File: config.mk
export PLATFORM = asap7
export DESIGN_NAME = crc16_check
export DESIGN_NICKNAME = d
export VERILOG_FILES = /design/src/rtl/crc16_check.sv
export SDC_FILE = /design/constraint.sdc
export NUM_CORES = 1
export LEC_CHECK = 0
export ABC_AREA = 0
export ABC_CLOCK_PERIOD_IN_PS = 780
export BUFFER_PORTS_ARGS = -buffer_cell BUFx2_ASAP7_75t_R
export CAP_MARGIN = 20
export CORE_ASPECT_RATIO = 1.4
export CORE_MARGIN = 1.2
export CORE_UTILIZATION = 47
export CORNER = BC
export DETAILED_ROUTE_END_ITERATION = 8
export PLACE_DENSITY_LB_ADDON = 0.12
export REMOVE_ABC_BUFFERS = 1
export SETUP_SLACK_MARGIN = 5.0
export SLEW_MARGIN = 20
export SYNTH_ARGS = -nofsm -noshare
export SYNTH_HDL_FRONTEND = slang
export SYNTH_SLANG_ARGS = --single-unit
File: constraint.sdc
# times in ps, capacitances in fF
create_clock -name clock -period 780 [get_ports clock]
set_clock_uncertainty 10 [all_clocks]
set_input_delay 117 -clock clock [delete_from_list [all_inputs] [get_ports clock]]
set_output_delay 117 -clock clock [all_outputs]
set_load 2 [all_outputs]
File: src/rtl/crc16_check.sv
// crc16_check
// Checks the CRC16 of a received data packet. The packet arrives one
// decoded bit at a time, LSB-first, with the CRC field last. The payload
// is forwarded after a 16-bit delay, so the trailing CRC field is never
// emitted.
//
// Ports
//   clock        : sole clock, rising edge
//   reset        : synchronous, active-high
//   pkt_start    : pulse, data field starts on the following bits
//   in_valid     : in_bit carries an accepted bit this cycle
//   in_bit       : received data/CRC bit
//   pkt_end      : pulse, end of packet
//   out_valid    : out_bit carries a payload bit
//   out_bit      : payload bit, delayed by 16 accepted bits
//   busy         : packet in progress (RUN or CHECK)
//   done         : one-cycle pulse, results below are valid
//   crc_ok       : residual matched and length legal
//   len_err      : fewer than 16 bits, or not a whole number of bytes
//   payload_bits : accepted bits minus 16, floored at 0
module crc16_check (
  input  logic        clock,
  input  logic        reset,
  input  logic        pkt_start,
  input  logic        in_valid,
  input  logic        in_bit,
  input  logic        pkt_end,
  output logic        out_valid,
  output logic        out_bit,
  output logic        busy,
  output logic        done,
  output logic        crc_ok,
  output logic        len_err,
  output logic [13:0] payload_bits
);

  typedef enum logic [1:0] {IDLE, RUN, CHECK} state_t;

  localparam logic [15:0] LFSR_INIT    = 16'hFFFF;
  localparam logic [15:0] CRC_POLY     = 16'h8005;
  // Register contents after a good packet, including the complemented CRC.
  localparam logic [15:0] CRC_RESIDUAL = 16'h800D;
  localparam logic [13:0] CNT_MAX      = 14'h3FFF;
  localparam logic [13:0] CRC_BITS     = 14'd16;

  state_t      state_q, state_d;
  logic [15:0] lfsr_q, lfsr_d;
  logic [13:0] cnt_q, cnt_d;
  logic [15:0] dly_q, dly_d;
  logic        out_valid_q, out_valid_d;
  logic        out_bit_q, out_bit_d;
  logic        done_q, done_d;
  logic        crc_ok_q, crc_ok_d;
  logic        len_err_q, len_err_d;
  logic [13:0] payload_bits_q, payload_bits_d;
  logic        restart;
  logic        len_bad;

  function automatic logic [15:0] crc_step(input logic [15:0] lfsr, input logic b);
    logic fb;
    fb = b ^ lfsr[15];
    return {lfsr[14:0], 1'b0} ^ (fb ? CRC_POLY : 16'h0000);
  endfunction

  function automatic logic [13:0] sat_inc(input logic [13:0] c);
    return (c == CNT_MAX) ? c : c + 14'd1;
  endfunction

  always_comb begin
    state_d        = state_q;
    lfsr_d         = lfsr_q;
    cnt_d          = cnt_q;
    dly_d          = dly_q;
    out_valid_d    = 1'b0;
    out_bit_d      = 1'b0;
    done_d         = 1'b0;
    crc_ok_d       = crc_ok_q;
    len_err_d      = len_err_q;
    payload_bits_d = payload_bits_q;
    restart        = 1'b0;
    len_bad        = 1'b0;

    case (state_q)
      IDLE: begin
        if (pkt_start) begin
          state_d = RUN;
          restart = 1'b1;
        end
      end
      RUN: begin
        // A new start aborts the current packet silently.
        if (pkt_start) begin
          restart = 1'b1;
        end else begin
          if (in_valid) begin
            lfsr_d = crc_step(lfsr_q, in_bit);
            cnt_d  = sat_inc(cnt_q);
            dly_d  = {dly_q[14:0], in_bit};
            // Only once 16 bits are buffered is the evicted bit known
            // not to belong to the CRC field.
            if (cnt_q >= CRC_BITS) begin
              out_valid_d = 1'b1;
              out_bit_d   = dly_q[15];
            end
          end
          // Results use the post-update values so a bit arriving with
          // pkt_end is included.
          if (pkt_end) begin
            state_d        = CHECK;
            done_d         = 1'b1;
            len_bad        = (cnt_d < CRC_BITS) || (cnt_d[2:0] != 3'd0);
            len_err_d      = len_bad;
            crc_ok_d       = (lfsr_d == CRC_RESIDUAL) && !len_bad;
            payload_bits_d = (cnt_d >= CRC_BITS) ? (cnt_d - CRC_BITS) : 14'd0;
          end
        end
      end
      CHECK: begin
        // done is already showing this cycle; a start here goes
        // straight into the next packet.
        if (pkt_start) begin
          state_d = RUN;
          restart = 1'b1;
        end else begin
          state_d = IDLE;
        end
      end
      default: state_d = IDLE;
    endcase

    if (restart) begin
      lfsr_d         = LFSR_INIT;
      cnt_d          = 14'd0;
      dly_d          = 16'h0000;
      crc_ok_d       = 1'b0;
      len_err_d      = 1'b0;
      payload_bits_d = 14'd0;
    end
  end

  always_ff @(posedge clock) begin
    if (reset) begin
      state_q        <= IDLE;
      lfsr_q         <= LFSR_INIT;
      cnt_q          <= 14'd0;
      dly_q          <= 16'h0000;
      out_valid_q    <= 1'b0;
      out_bit_q      <= 1'b0;
      done_q         <= 1'b0;
      crc_ok_q       <= 1'b0;
      len_err_q      <= 1'b0;
      payload_bits_q <= 14'd0;
    end else begin
      state_q        <= state_d;
      lfsr_q         <= lfsr_d;
      cnt_q          <= cnt_d;
      dly_q          <= dly_d;
      out_valid_q    <= out_valid_d;
      out_bit_q      <= out_bit_d;
      done_q         <= done_d;
      crc_ok_q       <= crc_ok_d;
      len_err_q      <= len_err_d;
      payload_bits_q <= payload_bits_d;
    end
  end

  assign out_valid    = out_valid_q;
  assign out_bit      = out_bit_q;
  assign busy         = (state_q != IDLE);
  assign done         = done_q;
  assign crc_ok       = crc_ok_q;
  assign len_err      = len_err_q;
  assign payload_bits = payload_bits_q;

endmodule

==> metrics.sh, run 1 <==
FF_LATCH_AREA_UM2=19.54
FINALSETUPVIOLATIONS=0
STDCELL_AREA_UM2=52.52
CTS_HOLD_REPAIR.BUFFERS=0
FINAL_CELL_MIX='DFFHQNx1_ASAP7_75t_R (67), INVx1_ASAP7_75t_R (54), NAND2x1_ASAP7_75t_R (37), AO21x1_ASAP7_75t_R (35), OA211x2_ASAP7_75t_R (31)'
PLACEMENT.IO_BUFFERS=25
PERIOD_SHARE_PCT=50.92
POST_ROUTE_CELLS_DRIVE_ABOVE_1_SHARE_PCT=31.93
WORST_SETUP_HOLD_PATH_CLK_SLEW_PS=16
RSZ0062_AT_GRT='false'
GR-USAGE-ALL-LAYERS_PCT=6.518
M3_WIRELENGTH_UM=421
NETLIST.TOP_CELL.BY_AREA='DFFHQNx1_ASAP7_75t_R'
P_COMB_SHARE_PCT=8.1
NETLIST-CELL-TYPE-COUNT=27
SYNTH.TOP_CELLS.BY_AREA='DFFHQNx1_ASAP7_75t_R (40%), OA211x2_ASAP7_75t_R (7.5%), NAND2x1_ASAP7_75t_R (6.7%)'
CORE_UM2=98.43
FLOORPLAN.DIE_AREA_UM2=158.0
DRT-INITIAL-DRC-COUNT=97
CRITPATHREQUIREDTIME_PS=814
INSERTION_DELAY_PS=46
ANTENNA_VIOLATING_NETS_POST_ROUTE=0
PATH_CLASS='in2reg'
FINAL_CORE_OCC_PCT=53.36
CELLS_ON_WORST_REG2REG_PATH=5
TRITONCTS.NUM_BUFFERS=9
SWITCHING_SHARE_OF_POWER_PCT=23.63
ADDER_CELL_FRACTION_OF_SYNTH_AREA_PCT=0
CLOCK-ROOT-BUFFER='BUFx4_ASAP7_75t_R'
DRT-WIRELENGTH-PER-CELL_UM=1.678
CTS.HTREE.LEVELS=3
YOSYS.AREA_SHARE.XOR_XNOR_PCT=4.644
MAXCLOCKFREQUENCY_GHz=2.518
TOTALWIRELENGTH_UM=822
FP.DIEH_UM=14.40
TOTAL_NUMBER_OF_YOSYS_WARNINGS=1
CTS_BUFFER_DEPTH=2
SYNTH_COMPOUND_AREA_SHARE_PCT=21.23
CORE.ROWCOUNT=43
AREAGROWTHSYNTHTOFINISH_PCT=8.626
SYN_AREA_PER_CELL_UM2=0.1253
CRITICAL_PATH.ENDPOINT='payload_bits[9]'
PLACE.GP.CONGESTION=0.5315
CLOCK_POWER_SHARE_PCT=38.9
VIAS_IN_THE_FIRST_GLOBAL_ROUTE=3034
HORIZ_DIE_DIM_UM=10.97
LEAKAGE_nW=34.31
DETAIL_ROUTE.DRC_VIOLATIONS=0
SETUP.WORST_PATH.START_CLASS='input pin'
HOLD_PATH_CLASS='reg2reg'
INTERNAL_POWER_mW=0.1907
SYNTHCELLS=386
FINAL.MIN_CLOCK_PERIOD_PS=397.2
TIGHTEST_SLEW_PS=189.0
MAX-VDD-IR-DROP_mV=1.549
HOLD_VIOL_FINAL=0
SLEW_VIOLATIONS=0
RR_STARTPOINT='state_q[0]'
INITIAL_CORE_UTIL_PCT=49.12
FINAL.FILL_COUNT=547
REG2REG_SETUP_SLACK_PS=447
DRV_CAP=0
NNETSFINAL=405
GRT_FIRST_PASS_WIRELENGTH_UM=1356
IOS=26
DETAILROUTE.VIA_COUNT=3189
YOSYS.AREA.TOP_TYPE_SHARE_PCT=40.41
MULTIINPUTGATEAREA_UM2=24.44
TOP_LAYER_REACHED_BY_SIGNAL_WIRES='M5'
SYNTH_SIMPLE_GATE_AREA_SHARE_PCT=24.67
WORST_SETUP_PATH_END_KIND='register'
CP-STARTPOINT='in_valid'
WORSTPATHMAXFANOUT=31
CTS.SINKS=67
SYNTH_COMB_AREA_LEADER='simple AND/OR/NAND/NOR gates'
P_SWITCHING_mW=0.05901
PLACE_HPWL_UM=564.4
FINAL.SETUP.TNS_PS=0
TIMING.SLEW.HEADROOM_PCT=40.94
SEQUENTIALPOWERSHARE_PCT=53.0
YOSYSSEQAREASHARE_PCT=40.41
CTS-RESIZED-GATES=0
CELL_AREA_PLACED_UM2=50.75
GLOBAL_ROUTE_TOTAL_OVERFLOW=0
POWERDENSITY_nW_PER_UM2=4756
DRT-VIAS-PER-INSTANCE=6.508
WL_M4_UM=42
ANTENNA-DIODE-COUNT=0
TRITONCTS='done'
LAYOUT.CELLS.MOST_COMMON='DFFHQNx1_ASAP7_75t_R'
RR_ENDPOINT='out_bit'
POSTCTSSETUPBUFFERS=0
GRT_MAX_DEGREE=53
FIRST_PASS_ITERS=4
OUTCOME='complete, no violations'
WIRELENGTH_M2_UM=327
CRITPATHARRIVALTIME_PS=431
POST_SYNTH_INSTANCE_AREA_UM2=48.35
YS_FF_LATCH=67
-- state kept, by name, indices dropped and copies added (netlist names) --
register,flops
dly_q,16
out_bit,1
cnt_q,14
lfsr_q,16
payload_bits,14
len_err,1
out_valid,1
state_q,2
done,1
crc_ok,1
-- routing by layer --
layer	global-route usage (%)	up-vias
M1	-	1330
M2	13.72	1700
M3	13.27	128
M4	1.582	31
M5	3.116	0
M6	0	0
M7	0	-
-- synthesized netlist by cell type --
master                count
AND2x2_ASAP7_75t_R       19
AND3x1_ASAP7_75t_R       28
AND4x1_ASAP7_75t_R        7
AND5x1_ASAP7_75t_R        2
AO21x1_ASAP7_75t_R       35
AO32x1_ASAP7_75t_R        3
AOI211x1_ASAP7_75t_R      3
AOI21x1_ASAP7_75t_R       3
BUFx2_ASAP7_75t_R        20
BUFx4f_ASAP7_75t_R        1
BUFx6f_ASAP7_75t_R        3
DFFHQNx1_ASAP7_75t_R     67
INVx1_ASAP7_75t_R        54
NAND2x1_ASAP7_75t_R      37
NOR2x1_ASAP7_75t_R        8
NOR3x1_ASAP7_75t_R        2
OA211x2_ASAP7_75t_R      31
OA21x2_ASAP7_75t_R       15
OA22x2_ASAP7_75t_R        1
OA31x2_ASAP7_75t_R        1
OAI21x1_ASAP7_75t_R       4
OR2x2_ASAP7_75t_R         6
OR3x1_ASAP7_75t_R        13
OR4x1_ASAP7_75t_R         7
OR5x1_ASAP7_75t_R         2
XNOR2x2_ASAP7_75t_R      10
XOR2x2_ASAP7_75t_R        4
-- cell type report --
cell class,instances,share of cell area (%)
Clock buffer,16,3.359
Inverter,54,4.497
Multi-Input combinational cell,241,46.53
Sequential cell,67,37.20
Tap cell,86,4.775
Timing Repair Buffer,26,3.637
-- worst min path at each step --
stage	startpoint	end	cells after the start
4_1_cts	len_err	len_err	1
2_1_floorplan	len_err	len_err	1
3_5_place_dp	len_err	len_err	1
6_report	len_err	len_err	1
3_3_place_gp	len_err	len_err	1
5_1_grt	len_err	len_err	1
-- worst max-delay path, cell delays in order --
cell and delay, ps:
BUFx2_ASAP7_75t_R 38, INVx1_ASAP7_75t_R 47, OR3x1_ASAP7_75t_R 44, OR3x1_ASAP7_75t_R 32, OA21x2_ASAP7_75t_R 27, OR5x1_ASAP7_75t_R 56
OA211x2_ASAP7_75t_R 43, OA21x2_ASAP7_75t_R 17
-- stage by stage --
step / hold slack, ps / instances / power [mW] / setup WS (ps)
3_3_place_gp: 31.74 / 474 / 0.1572 / 339.3
5_1_grt: 33.05 / 490 / 0.2557 / 374.2
2_1_floorplan: 29.07 / 362 / 0.1525 / 424.5
4_1_cts: 32.00 / 490 / 0.2503 / 387.9
6_report: 31.06 / 490 / 0.2498 / 382.8
3_5_place_dp: 31.49 / 474 / 0.1573 / 335.8
-- kinds of logic after synthesis --
group / count (synthesis)
buffers and inverters: 78
xor gates and xnor gates: 14
and+or+nand+nor: 131
AOI/OAI and AO/OA: 96
DFF: 67
-- power by group through the flow --
stage | registers, mW | logic, mW | clock network [mW]
global placement | 0.137 | 0.0200 | 0
CTS | 0.133 | 0.0202 | 0.0976
detailed placement | 0.137 | 0.0202 | 0
floorplan | 0.137 | 0.0156 | 0
finish | 0.132 | 0.0201 | 0.0972
global route | 0.132 | 0.0211 | 0.102
Note: power is estimated with default switching activity, not from simulation.
==> inputs of run 2 (changes only) <==
Settings changed: ABC_CLOCK_PERIOD_IN_PS 780 to 350.
Clock period 780 ps to 350 ps, I/O delays scaled along.
==> metrics.sh, run 2 (synthesis results as in run 1) <==
POWERDENSITY_nW_PER_UM2=10260  # +120%
MINIMUM_SETUP_SLACK_AFTER_PLACEMENT_PS=36.94  # -298.8 ps
INITIAL_CORE_UTIL_PCT=49.12  # unchanged
PLACE.GP.CONGESTION=0.5245  # -1.3%
CTS_BUFFER_DEPTH=2  # unchanged
STDCELL_AREA_UM2=53.03  # +0.97%
CORE.ROWCOUNT=43  # unchanged
LAYOUT.CELLS.MOST_COMMON='DFFHQNx1_ASAP7_75t_R'
HORIZ_DIE_DIM_UM=10.97  # unchanged
RR_STARTPOINT='cnt_q[1]'
DRT-INITIAL-DRC-COUNT=145  # +49%
SEQUENTIALPOWERSHARE_PCT=54.3  # +1.3 points
IOS=26  # unchanged
RSZ0062_AT_GRT='false'
SETUP.WORST_PATH.START_CLASS='register'
PERIOD_SHARE_PCT=89.57
CELLS_ON_WORST_REG2REG_PATH=7  # +2
P_SWITCHING_mW=0.1304  # +120%
CRITPATHREQUIREDTIME_PS=384  # -430 ps
CTS-RESIZED-GATES=0  # unchanged
FP.DIEH_UM=14.40  # unchanged
DRV_CAP=0  # unchanged
REG_TOP3='dly_q x16, lfsr_q x16'
INTERNAL_POWER_mW=0.4138  # +120%
TOTALWIRELENGTH_UM=826  # +0.49%
INSERTION_DELAY_PS=46  # about the same
ANTENNA_VIOLATING_NETS_POST_ROUTE=0  # unchanged
WORSTPATHMAXFANOUT=14  # -55%
GRT_MAX_DEGREE=53  # unchanged
HOLD_WORST_PATH_END='out_valid'
TIGHTEST_SLEW_PS=115.5  # -73.51 ps
GR-USAGE-ALL-LAYERS_PCT=6.583  # +0.065 points
CTS.HTREE.LEVELS=3  # unchanged
LEAKAGE_nW=35.10  # +2.3%
HOLD_PATH_CLASS='in2reg'
AREAGROWTHSYNTHTOFINISH_PCT=9.681
CP-STARTPOINT='cnt_q[1]'
FLOORPLAN.DIE_AREA_UM2=158.0  # unchanged
FIRST_PASS_ITERS=4  # unchanged
CLOCK_POWER_SHARE_PCT=37.3  # -1.6 points
SWITCHING_SHARE_OF_POWER_PCT=23.95  # +0.33 points
ANTENNA-DIODE-COUNT=0  # unchanged
WORST_SETUP_HOLD_PATH_CLK_SLEW_PS=16  # about the same
DRT-VIAS-PER-INSTANCE=6.444  # -0.99%
FINAL.FILL_COUNT=538  # -1.6%
POST_ROUTE_CELLS_DRIVE_ABOVE_1_SHARE_PCT=32.93  # +1.0 points
CELL_AREA_PLACED_UM2=51.42  # +1.3%
CRITPATHARRIVALTIME_PS=348  # -83 ps
FINAL.SETUP.TNS_PS=0  # unchanged
OUTCOME='complete, no violations'
FINALSETUPVIOLATIONS=0  # unchanged
TIMING.HOLD.WS_PS=10.24  # -20.82 ps
DETAIL_ROUTE.DRC_VIOLATIONS=0  # unchanged
REG2REG_SETUP_SLACK_PS=36  # -410 ps
PLACEMENT.IO_BUFFERS=25  # unchanged
CORE_UM2=98.43  # unchanged
GRT_FIRST_PASS_WIRELENGTH_UM=1369  # +0.96%
NNETSFINAL=412  # +1.7%
TRITONCTS.NUM_BUFFERS=9  # unchanged
FINAL_CRITICAL_PATH_SETUP_SLACK_PS=36.50  # -346.3 ps
SLEW_VIOLATIONS=0  # unchanged
CLOCK-ROOT-BUFFER='BUFx4_ASAP7_75t_R'
FINAL_CORE_OCC_PCT=53.87  # +0.52 points
FINAL_CELL_MIX='DFFHQNx1_ASAP7_75t_R (67), INVx1_ASAP7_75t_R (54), NAND2x1_ASAP7_75t_R (37), AO21x1_ASAP7_75t_R (35), OA211x2_ASAP7_75t_R (31)'
WORST_SETUP_PATH_END_KIND='register'
HOLD_VIOL_FINAL=0  # unchanged
CTS_HOLD_REPAIR.BUFFERS=0  # unchanged
MAX-VDD-IR-DROP_mV=3.209  # +110%
DRT-WIRELENGTH-PER-CELL_UM=1.665  # -0.73%
FINAL.MIN_CLOCK_PERIOD_PS=313.5
PLACE_HPWL_UM=595.7  # +5.5%
POSTCTSSETUPBUFFERS=0  # unchanged
RR_ENDPOINT='payload_bits[9]'
CTS.SINKS=67  # unchanged
HOLDCRITSTARTPOINT='reset'
WORST_HOLD_PATH.NUM_CELLS=2  # +1
TRITONCTS='done'
GLOBAL_ROUTE_TOTAL_OVERFLOW=0  # unchanged
DETAILROUTE.VIA_COUNT=3196  # +0.22%
VIAS_IN_THE_FIRST_GLOBAL_ROUTE=3009  # -0.82%
PATH_CLASS='reg2reg'
P_COMB_SHARE_PCT=8.4  # +0.3 points
MAXCLOCKFREQUENCY_GHz=3.190
TIMING.SLEW.HEADROOM_PCT=63.91  # +23 points
-- run 2: changes by cell type in the layout (fill, tap and decap cells not counted), sizes merged --
cell and change:
BUF +5, INV +1
-- run 2: cell type report --
cell class,instances,area [µm²],share of cell area (%)
Clock buffer,14,1.531,2.887
Tap cell,86,2.508,4.729
Inverter,54,2.362,4.454
Clock inverter,1,0.07290,0.1375
Multi-Input combinational cell,241,24.44,46.08
Sequential cell,67,19.54,36.84
Timing Repair Buffer,33,2.581,4.867
-- run 2: metrics by stage --
step,power [mW],std cells
2_1_floorplan,0.3399,362
3_3_place_gp,0.3516,481
3_5_place_dp,0.3519,481
4_1_cts,0.5470,496
5_1_grt,0.5564,496
6_report,0.5442,496
-- run 2: power groups by stage --
stage	clock (mW)	combinational [mW]	sequential, mW
3_3_place_gp	0	0.0460	0.306
3_5_place_dp	0	0.0463	0.306
2_1_floorplan	0	0.0346	0.305
6_report	0.203	0.0459	0.295
5_1_grt	0.213	0.0484	0.295
4_1_cts	0.205	0.0463	0.295
-- run 2: layer usage --
metal  vias to the layer above  routed length (µm)  track usage, %
M1                        1343                   -               -
M2                        1698                 322           14.06
M3                         119                 418           13.16
M4                          36                  52           1.808
M5                           0                  33           3.040
M6                           0                   0               0
M7                           -                   0               0
-- run 2: worst max-delay path, cell delays in order (launching register included) --
cell	delay (ps)
DFFHQNx1_ASAP7_75t_R	51
OR4x1_ASAP7_75t_R	40
OR3x1_ASAP7_75t_R	37
OR3x1_ASAP7_75t_R	33
OA21x2_ASAP7_75t_R	27
OR5x1_ASAP7_75t_R	54
OA211x2_ASAP7_75t_R	42
OA21x2_ASAP7_75t_R	17
-- run 2: worst max-delay path by stage --
stage,endpoint,slack (ps)
global placement,payload_bits[9],40
detailed placement,payload_bits[9],37
CTS,payload_bits[9],38
floorplan,payload_bits[9],49
global route,payload_bits[9],28
finish,payload_bits[9],36
==> inputs of run 3 (changes only) <==
Settings changed: ABC_CLOCK_PERIOD_IN_PS 350 to 384, PLACE_DENSITY set to 0.67, PLACE_DENSITY_LB_ADDON 0.12 to unset.
Clock period 350 ps to 384 ps, I/O delays scaled along.
==> metrics.sh, run 3 (synthesis results as in run 1) <==
CORE.ROWCOUNT=43  # unchanged
PLACEMENT.IO_BUFFERS=25  # unchanged
ANTENNA-DIODE-COUNT=0  # unchanged
SLEW_VIOLATIONS=0  # unchanged
MINIMUM_SETUP_SLACK_AFTER_PLACEMENT_PS=49.30  # +12.36 ps
CTS_BUFFER_DEPTH=2  # unchanged
FIRST_PASS_ITERS=4  # unchanged
POSTCTSSETUPBUFFERS=0  # unchanged
P_COMB_SHARE_PCT=8.8  # +0.4 points
FINAL_CELL_MIX='DFFHQNx1_ASAP7_75t_R (67), INVx1_ASAP7_75t_R (54), NAND2x1_ASAP7_75t_R (37), AO21x1_ASAP7_75t_R (35), OA211x2_ASAP7_75t_R (31)'
CTS.HTREE.LEVELS=3  # unchanged
CTS-RESIZED-GATES=0  # unchanged
HOLD_PATH_CLASS='in2reg'
WIRELENGTH_M2_UM=328  # +1.9%
FINAL.MIN_CLOCK_PERIOD_PS=317.3  # +3.837 ps
INTERNAL_POWER_mW=0.3550  # -14%
CP-STARTPOINT='cnt_q[6]'
LAYOUT.CELLS.MOST_COMMON='DFFHQNx1_ASAP7_75t_R'
PATH_CLASS='reg2reg'
WORST_SETUP_HOLD_PATH_CLK_SLEW_PS=15  # about the same
CTS.SINKS=67  # unchanged
CORE_UM2=98.43  # unchanged
FINALSETUPVIOLATIONS=0  # unchanged
HORIZ_DIE_DIM_UM=10.97  # unchanged
CELLS_ON_WORST_REG2REG_PATH=7  # unchanged
DRT-INITIAL-DRC-COUNT=124  # -14%
MAX-VDD-IR-DROP_mV=2.849  # -11%
FINAL_CRITICAL_PATH_SETUP_SLACK_PS=66.66  # +30.16 ps
REG2REG_SETUP_SLACK_PS=67  # +30 ps
FINAL.SETUP.TNS_PS=0  # unchanged
LAYOUT.CELLS.NON_FILLER=490  # -1.2%
INITIAL_CORE_UTIL_PCT=49.12  # unchanged
DRV_CAP=0  # unchanged
PLACED_CELLS_INCL_TAPS=478  # -0.62%
INSERTION_DELAY_PS=46  # about the same
DRT-WIRELENGTH-PER-CELL_UM=1.698  # +2.0%
WORSTPATHMAXFANOUT=14  # unchanged
TIMING.SLEW.HEADROOM_PCT=70.79  # +6.9 points
ANTENNA_VIOLATING_NETS_POST_ROUTE=0  # unchanged
PLACE_HPWL_UM=571  # -4.1%
TIGHTEST_SLEW_PS=93.48  # -22.00 ps
DETAILROUTE.VIA_COUNT=3232  # +1.1%
CRITPATHREQUIREDTIME_PS=419  # +35 ps
PLACE.GP.CONGESTION=0.5481  # +4.5%
POWERDENSITY_nW_PER_UM2=8942  # -13%
AREAGROWTHSYNTHTOFINISH_PCT=8.233
GRT_MAX_DEGREE=53  # unchanged
GLOBAL_ROUTE_TOTAL_OVERFLOW=0  # unchanged
CRITPATHARRIVALTIME_PS=353  # +5 ps
CLOCK_POWER_SHARE_PCT=33.6  # -3.7 points
FP.DIEH_UM=14.40  # unchanged
GRT_FIRST_PASS_WIRELENGTH_UM=1368  # about the same
IOS=26  # unchanged
LEAKAGE_nW=34.27  # -2.4%
FINAL.FILL_COUNT=538  # unchanged
CRITICAL_PATH.ENDPOINT='payload_bits[9]'
SETUP.WORST_PATH.START_CLASS='register'
CTS_HOLD_REPAIR.BUFFERS=0  # unchanged
RSZ0062_AT_GRT='false'
OUTCOME='complete, no violations'
MAXCLOCKFREQUENCY_GHz=3.151  # -1.2%
NNETSFINAL=409  # -0.73%
SWITCHING_SHARE_OF_POWER_PCT=24.12  # +0.17 points
RR_ENDPOINT='payload_bits[9]'
VIAS_IN_THE_FIRST_GLOBAL_ROUTE=3020  # +0.37%
CLOCK-ROOT-BUFFER='BUFx4_ASAP7_75t_R'
PERIOD_SHARE_PCT=82.64  # -6.9 points
HOLD_VIOL_FINAL=0  # unchanged
TRITONCTS='done'
M3_WIRELENGTH_UM=429  # +2.6%
TRITONCTS.NUM_BUFFERS=9  # unchanged
WL_M4_UM=50  # -3.8%
GR-USAGE-ALL-LAYERS_PCT=6.637  # +0.055 points
SEQUENTIALPOWERSHARE_PCT=57.6  # +3.3 points
DRT-VIAS-PER-INSTANCE=6.596  # +2.4%
FLOORPLAN.DIE_AREA_UM2=158.0  # unchanged
FINAL_CORE_OCC_PCT=53.16  # -0.71 points
DETAIL_ROUTE.DRC_VIOLATIONS=0  # unchanged
POST_ROUTE_CELLS_DRIVE_ABOVE_1_SHARE_PCT=31.93  # -1.0 points
REG_TOP3='dly_q x16, lfsr_q x16'
TOTALWIRELENGTH_UM=832  # +0.73%
WORST_SETUP_PATH_END_KIND='register'
P_SWITCHING_mW=0.1129  # -13%
RR_STARTPOINT='cnt_q[6]'
-- run 3: metrics by stage --
| stage | area [µm²] | total power, mW | hold WS (ps) |
|---|---|---|---|
| 5_1_grt | 52.33 | 0.4800 | 15.18 |
| 2_1_floorplan | 46.34 | 0.3098 | 29.07 |
| 6_report | 52.33 | 0.4679 | 16.76 |
| 4_1_cts | 52.33 | 0.4700 | 15.95 |
| 3_3_place_gp | 51.10 | 0.3197 | 31.71 |
| 3_5_place_dp | 51.10 | 0.3200 | 31.44 |
-- run 3: critical path, cell delays in order (launching register included) --
cell and delay [ps]:
DFFHQNx1_ASAP7_75t_R 58, OR4x1_ASAP7_75t_R 39, OR4x1_ASAP7_75t_R 36, OR3x1_ASAP7_75t_R 27, XOR2x2_ASAP7_75t_R 26, OR5x1_ASAP7_75t_R 58, OA211x2_ASAP7_75t_R 42, OA21x2_ASAP7_75t_R 17
-- run 3: power by group through the flow --
stage / clock (mW) / sequential, mW / combinational (mW)
2_1_floorplan: 0 / 0.278 / 0.0316
3_3_place_gp: 0 / 0.279 / 0.0411
3_5_place_dp: 0 / 0.279 / 0.0414
4_1_cts: 0.159 / 0.269 / 0.0415
5_1_grt: 0.167 / 0.269 / 0.0435
6_report: 0.157 / 0.269 / 0.0414
-- run 3: worst min path at each step --
stage,from,to,cells past startpoint
after global routing,pkt_end,done,2
after global placement,len_err,len_err,1
after detailed placement,len_err,len_err,1
after CTS,reset,out_valid,2
after floorplan,len_err,len_err,1
final,reset,out_valid,2
-- run 3: layer usage --
| metal | track usage (%) | part of all wire [%] | vias up |
|---|---|---|---|
| M4 | 2.637 | 6.0 | 24 |
| M3 | 14.03 | 52 | 126 |
| M7 | 0 | 0 | - |
| M5 | 2.120 | 3.0 | 0 |
| M6 | 0 | 0 | 0 |
| M1 | - | - | 1334 |
| M2 | 13.35 | 39 | 1748 |
-- run 3: cell type report --
class | instances | area (µm²) | share of cell area, %
Timing Repair Buffer | 30 | 2.260 | 4.319
Tap cell | 86 | 2.508 | 4.792
Multi-Input combinational cell | 241 | 24.44 | 46.70
Sequential cell | 67 | 19.54 | 37.34
Inverter | 54 | 2.362 | 4.514
Clock buffer | 12 | 1.225 | 2.340
